--- src/rtl/led_flow_pkg.sv ---
// Shared mode encodings, sweep direction type and the LED pattern helper
// used by the LED flow engine.
package led_flow_pkg;

  localparam int MODE_W = 2;

  localparam logic [MODE_W-1:0] MODE_SHIFT_UP   = 2'd0;
  localparam logic [MODE_W-1:0] MODE_SHIFT_DOWN = 2'd1;
  localparam logic [MODE_W-1:0] MODE_BOUNCE     = 2'd2;
  localparam logic [MODE_W-1:0] MODE_FILL       = 2'd3;

  typedef enum logic {
    DIR_UP   = 1'b0,
    DIR_DOWN = 1'b1
  } dir_t;

  // One bit of the true-polarity pattern: bar graph in FILL, one-hot otherwise.
  function automatic logic pattern_bit(input logic [MODE_W-1:0] mode,
                                       input int unsigned pos,
                                       input int unsigned idx);
    if (mode == MODE_FILL)
      return (idx < pos);
    else
      return (idx == pos);
  endfunction

endpackage

--- src/rtl/led_tick_prescaler.sv ---
// Programmable prescaler: emits a one-cycle tick every div_q+1 running cycles.
// A mode change (clear) or a divider load restarts the count and eats the tick.
module led_tick_prescaler #(
  parameter int          DIV_WIDTH   = 32,
  parameter int unsigned DEFAULT_DIV = 4999999
) (
  input  logic                 clk,
  input  logic                 reset_n,
  input  logic                 run,
  input  logic                 clear,
  input  logic                 div_load,
  input  logic [DIV_WIDTH-1:0] div_value,
  output logic                 tick
);

  localparam logic [DIV_WIDTH-1:0] RESET_DIV = DIV_WIDTH'(DEFAULT_DIV);
  localparam logic [DIV_WIDTH-1:0] CNT_ONE   = DIV_WIDTH'(1);

  logic [DIV_WIDTH-1:0] cnt;
  logic [DIV_WIDTH-1:0] div_q;

  assign tick = run & (cnt == div_q) & ~div_load & ~clear;

  always_ff @(posedge clk or negedge reset_n) begin
    if (!reset_n) begin
      cnt   <= '0;
      div_q <= RESET_DIV;
    end else begin
      if (div_load)
        div_q <= div_value;
      if (clear || div_load || tick)
        cnt <= '0;
      else if (run)
        cnt <= cnt + CNT_ONE;
    end
  end

endmodule

--- src/rtl/led_flow_engine.sv ---
// LED pattern engine: advances a shift/bounce/fill pattern on each prescaler
// tick and drives registered LEDs with selectable polarity.
module led_flow_engine
  import led_flow_pkg::*;
#(
  parameter int          N_LEDS      = 8,
  parameter int          DIV_WIDTH   = 32,
  parameter int unsigned DEFAULT_DIV = 4999999,
  parameter int          ACTIVE_LOW  = 1,
  localparam int         PW          = $clog2(N_LEDS + 1)
) (
  input  logic                 clk,
  input  logic                 reset_n,
  input  logic                 run,
  input  logic [MODE_W-1:0]    mode,
  input  logic                 div_load,
  input  logic [DIV_WIDTH-1:0] div_value,
  output logic [N_LEDS-1:0]    leds,
  output logic [PW-1:0]        position,
  output logic                 step
);

  localparam logic [PW-1:0]     LAST_POS   = PW'(N_LEDS - 1);
  localparam logic [PW-1:0]     FULL_POS   = PW'(N_LEDS);
  localparam logic [PW-1:0]     ONE_POS    = PW'(1);
  localparam logic [N_LEDS-1:0] RESET_PAT  = N_LEDS'(1);
  localparam logic [N_LEDS-1:0] RESET_LEDS = (ACTIVE_LOW != 0) ? ~RESET_PAT : RESET_PAT;

  logic [MODE_W-1:0] mode_q;
  dir_t              dir, next_dir;
  logic [PW-1:0]     next_pos;
  logic [MODE_W-1:0] pat_mode;
  logic [N_LEDS-1:0] next_pat, next_leds;
  logic              mode_change, tick;

  assign mode_change = (mode != mode_q);

  led_tick_prescaler #(
    .DIV_WIDTH   (DIV_WIDTH),
    .DEFAULT_DIV (DEFAULT_DIV)
  ) u_prescaler (
    .clk       (clk),
    .reset_n   (reset_n),
    .run       (run),
    .clear     (mode_change),
    .div_load  (div_load),
    .div_value (div_value),
    .tick      (tick)
  );

  // Next position/direction; a mode change restarts the new mode at position 0.
  always_comb begin
    next_pos = position;
    next_dir = dir;
    pat_mode = mode_q;
    if (mode_change) begin
      next_pos = '0;
      next_dir = DIR_UP;
      pat_mode = mode;
    end else if (tick) begin
      case (mode_q)
        MODE_SHIFT_UP:   next_pos = (position == LAST_POS) ? '0 : position + ONE_POS;
        MODE_SHIFT_DOWN: next_pos = (position == '0) ? LAST_POS : position - ONE_POS;
        MODE_BOUNCE: begin
          if (N_LEDS == 1) begin
            next_pos = '0;
          end else begin
            next_pos = (dir == DIR_UP) ? position + ONE_POS : position - ONE_POS;
            if (next_pos == LAST_POS)
              next_dir = DIR_DOWN;
            else if (next_pos == '0)
              next_dir = DIR_UP;
          end
        end
        MODE_FILL:       next_pos = (position == FULL_POS) ? '0 : position + ONE_POS;
        default:         next_pos = position;
      endcase
    end
  end

  always_comb begin
    next_pat = '0;
    for (int unsigned i = 0; i < N_LEDS; i++)
      next_pat[i] = pattern_bit(pat_mode, 32'(next_pos), i);
    next_leds = (ACTIVE_LOW != 0) ? ~next_pat : next_pat;
  end

  always_ff @(posedge clk or negedge reset_n) begin
    if (!reset_n) begin
      mode_q   <= MODE_SHIFT_UP;
      position <= '0;
      dir      <= DIR_UP;
      leds     <= RESET_LEDS;
      step     <= 1'b0;
    end else begin
      mode_q <= mode;
      step   <= tick;
      if (mode_change || tick) begin
        position <= next_pos;
        dir      <= next_dir;
        leds     <= next_leds;
      end
    end
  end

endmodule

--- config.mk ---
export PLATFORM = asap7
export DESIGN_NAME = led_flow_engine
export DESIGN_NICKNAME = d
export VERILOG_FILES = /design/src/rtl/led_flow_pkg.sv /design/src/rtl/led_tick_prescaler.sv /design/src/rtl/led_flow_engine.sv
export SDC_FILE = /design/constraint.sdc
export NUM_CORES = 1
export LEC_CHECK = 0
export BUFFER_PORTS_ARGS = -buffer_cell BUFx2_ASAP7_75t_R
export CORE_AREA = 1 1 8.6 16.3
export CORNER = TC
export DETAILED_ROUTE_END_ITERATION = 12
export DIE_AREA = 0 0 9.6 17.3
export PLACE_DENSITY = 0.9
export SYNTH_ARGS = -nofsm -noshare
export SYNTH_HDL_FRONTEND = slang
export SYNTH_SLANG_ARGS = --single-unit
--- constraint.sdc ---
# times in ps, capacitances in fF
create_clock -name clk -period 543 [get_ports clk]
set_input_delay 54.3 -clock clk [delete_from_list [all_inputs] [get_ports clk]]
set_output_delay 54.3 -clock clk [all_outputs]
set_load 1 [all_outputs]
# Word level (Yosys, flattened, before mapping)
# Index checks and enable logic that the tools add are counted.
dict set report totals {
  word_cells 75
  reg_bits 80
  out_inout_bits 13
}
dict set report classes {
  n_bitwise 6
  n_lt_le_gt_ge 8
  n_eq_ne 16
  n_addsub 3
  reduce_logical 12
  n_mux 23
}
# op n
set op_table {}
lappend op_table {{$mux 32} 2}
lappend op_table {{$add 32x1->32 const B} 1}
lappend op_table {{$eq 32x32->1} 1}
lappend op_table {{$mux 4} 6}
lappend op_table {{$eq 3x4->1 const A} 4}
lappend op_table {{$lt 3x4->1 const A} 4}
lappend op_table {{$pmux 4 s4} 1}
lappend op_table {{$mux 1} 13}
lappend op_table {{$logic_not 4->1} 3}
lappend op_table {{$eq 2x4->1 const A} 2}
lappend op_table {{$eq 4x3->1 const B} 2}
lappend op_table {{$lt 1x4->1 const A} 2}
lappend op_table {{$lt 2x4->1 const A} 2}
lappend op_table {{$not 8->8} 1}
lappend op_table {{$eq 2x2->1 const B} 3}
lappend op_table {{$reduce_bool 2->1} 3}
lappend op_table {{$add 4x1->4 const B} 1}
lappend op_table {{$eq 1x4->1 const A} 1}
lappend op_table {{$eq 4x4->1 const B} 1}
lappend op_table {{$reduce_and 4->1} 1}
lappend op_table {{$sub 4x1->4 const B} 1}
lappend op_table {{$and 1x1->1} 3}
lappend op_table {{$logic_or 1x1->1} 3}
lappend op_table {{$reduce_bool 3->1} 1}
lappend op_table {{5 further kinds} 6}

# Logic depth before layout (Yosys ltp)
# Gate-level depths: netlist (run 1).
dict set report logic_depth {
  ltp_word 9
  mapped_depth 11
  mapped_depth_nobuf 9
}

# Cells and area by module
# From an unflattened synthesis (run 1), not the netlist that was laid out.
dict set report unflattened {
  cells_unflattened 432
  area_unflattened_um2 65.770
}
# module cells_each n_inst seq_area_each_um2 area_each_um2
set modules_own_cells {}
lappend modules_own_cells {led_tick_prescaler 296 1 24.261 47.910}
lappend modules_own_cells {led_flow_engine 136 1 6.065 17.860}

# Worst setup path before layout (run 1)
# No wires, ideal clock.
dict set report synth_path {
  path_type {register -> register}
  from {reg u_prescaler.cnt[2]}
  to {reg u_prescaler.cnt[29]}
  arrival_time_ps 398.1
  path_stages_with_launch 10
  path_slack_ps 126.1
  n_path_buf 1
  synth_period_minus_slack_ps 416.9
  path_cell_list {DFFASRHQNx1 > BUFx2 > OR4x1 > OR4x1 > OR5x1 > OR4x1 > OR2x2 > OR4x1 > XOR2x2 > AND2x2}
}
dict set report synth_via {
  elab_chain_cells 6
  word_cells_on_any_way 9
  classes_between {add/sub (1); eq/ne (1); mux (2); bitwise (3); reduce/logical (2)}
}
# item line_no
set synth_lines {}
lappend synth_lines {{from (decl)} led_tick_prescaler.sv:19} ;# logic [DIV_WIDTH-1:0] cnt;
lappend synth_lines {{from (signal assigned)} led_tick_prescaler.sv:34} ;# cnt <= cnt + CNT_ONE;
lappend synth_lines {{branches (longest 6 deep; another with $add 32x1->32)} n/a}
# Parallel ways; which one is timed is not known. The select of a mux whose other input is x is not followed.
# A chain may end at the register's enable or synchronous reset.

# Final worst setup path (run 1)
# Same ends and word-level chain as after synthesis.

==> results.yml, run 1 <==
logic_synthesis:
  syn_inst: 452
  syn_area_per_cell_um2: 0.148
  synthArstFlopShare_pct: 100
  ys_seq_elements: 80
  yosys_warnings: 1
  synth_flop_cell: "DFFASRHQNx1"
  synth_area_um2: 66.9
  ys_seq_area_share_pct: 45.3
  yosys.cell_types.count: 33
floorplan:
  initial_core_util_pct: 58.5
  design.portCount: 51
  coreArea_um2: 114
  die_area_um2: 166
  rows: 56
  die_y_um: 17.3
  die-width_um: 9.60
place:
  io_buffers: 50
  dp_cells: 676
  place_ws_ps: 102
  dpl.hpwl_um: 948
  gp_congestion: 0.552
routing:
  drt-pass1-iter-count: 4
  route.detailed.drc: 0
  route.vias.total: 4637
  drt_iter0_drc: 114
  vias_per_cell: 6.68
  wl_um: 1240
  antenna_left: 0
  avgRoutedWirePerCell_um: 1.78
sta:
  fmax_mhz: 2240
  worst_clock_skew_ps: 5.54
  min_period_ps: 447
  final_hold_viol_count: 0
  slew-limit-headroom_pct: 39.5
  rsz0062_at_grt: "no"
  fin_ws_ps: 96.5
  slew_violations: 0
  tns_ps: 0
  setup_viol: 0
  layout_worst_path_cycle_share_pct: 82.2
  max_slew.worst_pin.slew_ps: 194
power_and_ir_drop:
  p_seq_share_pct: 45.1
  power.switching_uw: 97.5
  p_leak_nw: 51.8
  p_clk_share_pct: 38.2
  ir_worst_vdd_mv: 1.14
  intPower_uw: 196
  combPwrFrac_pct: 16.6
  sw_frac_of_total_pct: 33.2
  power_density_nw_per_um2: 3770
worst_setup_path:
  worst-r2r-cell-count: 8
  cpMostUsedCell: "OR4x1"
  required_ps: 590
  cpPeakStageDelay_ps: 87
  critical_path_class: "reg2reg"
  cp_max_fo: 7
  critical-path-slowest-cell: "DFFASRHQNx1"
  startpoint_type: "flip-flop"
  worstPathCellList: "OR4x1 > OR4x1 > OR5x1 > OR4x1 > OR2x2 > OR4x1 > XOR2x2 > AND2x2"
  crit_arrival_ps: 493
  crit_cells: 8
  cp_top_family: "simple AND/OR/NAND/NOR gates"
  worst-path-buf-inv: 0
  critPathCaptureType: "flip-flop"
cells_and_area:
  instances_no_fill: 694
  fill_cells: 588
  layout_common_cells: "80 x DFFASRHQNx1, 80 x TIEHIx1, 52 x BUFx2"
  fin_nets: 615
  drive_above_1_share_pct: 26.8
  antennaDiodeCount: 0
  syn2layout_area_growth_pct: 16.5
min_path:
  min_path_type: "in2reg"
  min_path_cells: 2
clock_network:
  cts_hold_buf: 2
  cts_made_buffers: 9
  tritoncts: "done"
  cts_buffer_depth: 2
  postCtsSetupBuffers: 0
  cts_resized: 0
  htreeDepth: 3
  cts_sinks: 80
  clk_pin_slew_worst_paths_ps: 27
  clkLatencyLatePin_ps: 66
  cts_root_buf: "BUFx4"
grt:
  grt_util_m2_pct: 23.0
  grt_pass1_vias: 4134
  gr-usage-m3_pct: 18.5
  grt_pass1_wl_um: 2010
  grt_use_total_pct: 9.49
  top_usage_layer: "M2"
  grt_max_degree: 59
  grt-ovfl-total: 0
  m4_usage_pct: 2.99
status:
  status: "finished clean"
flow_run:
  drv_cap: 0
## per-layer routing
metal | up-vias | wire length [µm]
M6 | 0 | 0
M3 | 335 | 640
M7 | - | 0
M1 | 1716 | -
M5 | 0 | 25
M4 | 32 | 134
M2 | 2554 | 435
## power by group through the flow
stage / Clock [mW] / Sequential [mW] / Combinational [mW]
2_1_floorplan: 0 / 0.135 / 0.0360
3_3_place_gp: 0 / 0.136 / 0.0477
3_5_place_dp: 0 / 0.136 / 0.0483
4_1_cts: 0.113 / 0.133 / 0.0487
5_1_grt: 0.117 / 0.133 / 0.0514
6_report: 0.112 / 0.133 / 0.0489
## cells by family after synthesis
| family | after synthesis | synth area share [%] |
|---|---|---|
| and+or+nand+nor | 186 | 26.0 |
| other | 1 | 0.0654 |
| AOI/OAI and AO/OA | 83 | 13.3 |
| DFF | 80 | 45.3 |
| xor gates and xnor gates | 43 | 10.3 |
| buffers and inverters | 59 | 4.99 |
## cells in the mapped netlist (4+ instances only)
master        n  share of area (%)
OR4x1        22                3.4
OAI21x1       6                1.0
OAI22x1       6                1.3
OR3x1        28                3.7
NAND3x1       4               0.96
AO21x1       44                5.8
BUFx2        19                2.1
OR2x2        11                1.4
AND3x1       38                5.0
NAND2x1      23                3.0
OA211x2       5               0.87
OR5x1         5               0.87
DFFASRHQNx1  80                 45
XNOR2x2      17                4.1
AND2x2       14                1.8
XOR2x2       25                6.0
OA21x2        7                1.1
NOR2x1       34                4.4
INVx1        38                2.5
AO22x1        8                1.6
## final timing paths
| kind | from | endpoint | slack (ps) |
|---|---|---|---|
| max reg2reg | u_prescaler.cnt[2] | u_prescaler.cnt[29] | 96 |
| min in group asynchronous | reset_n | position[3] | 20 |
| max in group asynchronous | reset_n | u_prescaler.div_q[4] | 378 |
| min reg2reg | leds[3] | leds[3] | 57 |
| max | u_prescaler.cnt[2] | u_prescaler.cnt[29] | 96 |
| min | div_value[15] | u_prescaler.div_q[15] | 4 |
## state kept, by name, indices dropped and copies added (netlist names)
register / flops
u_prescaler.cnt: 32
u_prescaler.div_q: 32
leds: 8
position: 4
mode_q: 2
dir: 1
step: 1
## layout make-up
type	instances	area, µm²	area share, %
well taps	112	3.27	4.19
clock buffers	11	1.30	1.67
flip-flops and latches	80	30.3	38.9
inverters	38	1.66	2.13
multi-input cells	312	33.2	42.6
tie cells	80	3.50	4.49
clock inverters	5	0.467	0.599
repair buffers	56	4.20	5.39
## stage by stage
step	area, µm²	power [mW]	hold slack, ps	util, %
6_report	77.9	0.294	3.70	68.2
5_1_grt	77.9	0.301	1.13	68.2
4_1_cts	77.9	0.294	3.21	68.2
3_5_place_dp	76.0	0.184	58.5	66.5
3_3_place_gp	76.0	0.184	57.5	66.5
2_1_floorplan	70.3	0.171	27.6	-
Note: power is estimated with default switching activity, not from simulation.
==> run 2: changes to the inputs <==
==> constraint.sdc (replaced) <==
# times in ps, capacitances in fF
create_clock -name clk -period 460 [get_ports clk]
set_input_delay 46 -clock clk [delete_from_list [all_inputs] [get_ports clk]]
set_output_delay 46 -clock clk [all_outputs]
set_load 1 [all_outputs]
==> results.yml, run 2 (same netlist as run 1, synthesis figures left out) <==
status:
  status: "finished clean"
routing:
  route.detailed.drc: 0
  avgRoutedWirePerCell_um: 1.75
  top_layer: "M5"
  route.vias.total: 4772
  dr_wl_m4_um: 147
  antenna_left: 0
  drt-pass1-iter-count: 4
  vias_per_cell: 6.52
  drt_iter0_drc: 82
  wl_um: 1280
  wl_m3_um: 663
  route.layer.m2.wl_um: 419
cells_and_area:
  final_util_pct: 70.7
  fill_cells: 500
  syn2layout_area_growth_pct: 20.8
  postLayoutCellArea_um2: 80.8
  layout_common_cells: "82 x BUFx2, 80 x DFFASRHQNx1, 80 x TIEHIx1"
  top_regs: "u_prescaler.cnt: 32 flops, u_prescaler.div_q: 32 flops, leds: 8 flops"
  instances_no_fill: 732
  drive_above_1_share_pct: 31.3
  antennaDiodeCount: 0
  final_common_cell: "BUFx2"
  fin_nets: 653
clock_network:
  cts_root_buf: "BUFx4"
  clk_pin_slew_worst_paths_ps: 28
  tritoncts: "done"
  cts_made_buffers: 9
  htreeDepth: 3
  cts_sinks: 80
  clkLatencyLatePin_ps: 66
  cts_buffer_depth: 2
  postCtsSetupBuffers: 0
worst_setup_path:
  cpPeakStageDelay_ps: 76
  critical_path_class: "reg2reg"
  cpMostUsedCell: "OR4x1"
  critPathCaptureType: "flip-flop"
  r2r_end: "leds[1]"
  cp_max_fo: 9
  worst-r2r-cell-count: 9
  r2r_start: "u_prescaler.cnt[3]"
  worstPathCellList: "XOR2x2 > OR4x1 > OR5x1 > OR4x2 > NOR2x2 > AO21x1 > NAND2x2 > OR4x1 > OA211x2"
  startpoint_type: "flip-flop"
  required_ps: 521
  critical-path-slowest-cell: "DFFASRHQNx1"
  ff2ff_setup_slack_ps: 30
  crit_arrival_ps: 490
sta:
  rsz0062_at_grt: "no"
  tns_ps: 0
  fin_ws_ps: 30.4
  setup_viol: 0
  slew-limit-headroom_pct: 48.0
  slew_violations: 0
  final_hold_viol_count: 0
  whs_ps: 7.39
  layout_worst_path_cycle_share_pct: 93.4
  worst_clock_skew_ps: 4.81
  min_period_ps: 430
  max_slew.worst_pin.slew_ps: 166
  fmax_mhz: 2330
grt:
  grt_max_degree: 59
  grt_use_total_pct: 9.96
  grt-ovfl-total: 0
  grt_pass1_wl_um: 2090
  grt_pass1_vias: 4361
power_and_ir_drop:
  p_clk_share_pct: 36.4
  p_total_uw: 344
  ir_worst_vdd_mv: 1.58
  combPwrFrac_pct: 18.3
  intPower_uw: 222
  p_leak_nw: 55.0
  p_seq_share_pct: 45.4
  sw_frac_of_total_pct: 35.5
  power.switching_uw: 122
  power_density_nw_per_um2: 4260
floorplan:
  die_area_um2: 166
  design.portCount: 51
  coreArea_um2: 114
  initial_core_util_pct: 58.5
  rows: 56
  die_y_um: 17.3
  die-width_um: 9.60
place:
  dp_cells: 684
  gp_congestion: 0.567
  place_ws_ps: 32.9
  post_dp_cell_area_um2: 76.7
  io_buffers: 50
  dpl.hpwl_um: 952
min_path:
  min_path_type: "in2async"
flow_run:
  drv_cap: 0
run 2: worst max-delay path, delay by kind of cell, from the launching register on:
family | cells | cell delay [ps]
AOI/OAI and AO/OA | 2 | 85
xor gates and xnor gates | 1 | 35
DFF | 1 | 76
and+or+nand+nor | 6 | 227
run 2: final cells by class:
| type | count | area (µm²) | area share [%] |
|---|---|---|---|
| clock buffer | 9 | 0.919 | 1.14 |
| clock inverter | 7 | 0.889 | 1.10 |
| inverter | 38 | 1.66 | 2.06 |
| multi-input combinational | 312 | 33.2 | 41.1 |
| sequential | 80 | 30.3 | 37.5 |
| tap | 112 | 3.27 | 4.04 |
| tie | 80 | 3.50 | 4.33 |
| timing repair buffer | 94 | 7.09 | 8.77 |
run 2: routing by layer:
layer / global-route usage [%] / vias to the layer above
M3: 19.6 / 349
M6: 0 / 0
M7: 0 / -
M5: 3.78 / 0
M4: 3.19 / 34
M2: 22.7 / 2597
M1: - / 1792
run 2: power groups by stage:
stage / clock network, mW / registers (mW) / logic [mW]
after floorplan: 0 / 0.159 / 0.0425
after global placement: 0 / 0.160 / 0.0571
after detailed placement: 0 / 0.160 / 0.0577
after CTS: 0.125 / 0.156 / 0.0623
after global routing: 0.131 / 0.157 / 0.0662
final: 0.125 / 0.156 / 0.0629
run 2: how the worst max path moves through the flow:
| stage | from | to | slack (ps) |
|---|---|---|---|
| CTS | u_prescaler.cnt[3] | leds[1] | 30 |
| finish | u_prescaler.cnt[3] | leds[1] | 30 |
| global route | u_prescaler.cnt[3] | leds[6] | 21 |
| floorplan | u_prescaler.cnt[2] | u_prescaler.cnt[29] | 43 |
| global placement | u_prescaler.cnt[3] | leds[6] | 37 |
| detailed placement | u_prescaler.cnt[3] | leds[4] | 33 |
run 2: what timing repair did:
| item | 4_1_cts | 5_1_grt |
|---|---|---|
| hold endpoints to repair | 42 | 0 |
| gates resized for setup | 0 | 0 |
| hold buffers | 32 | 0 |
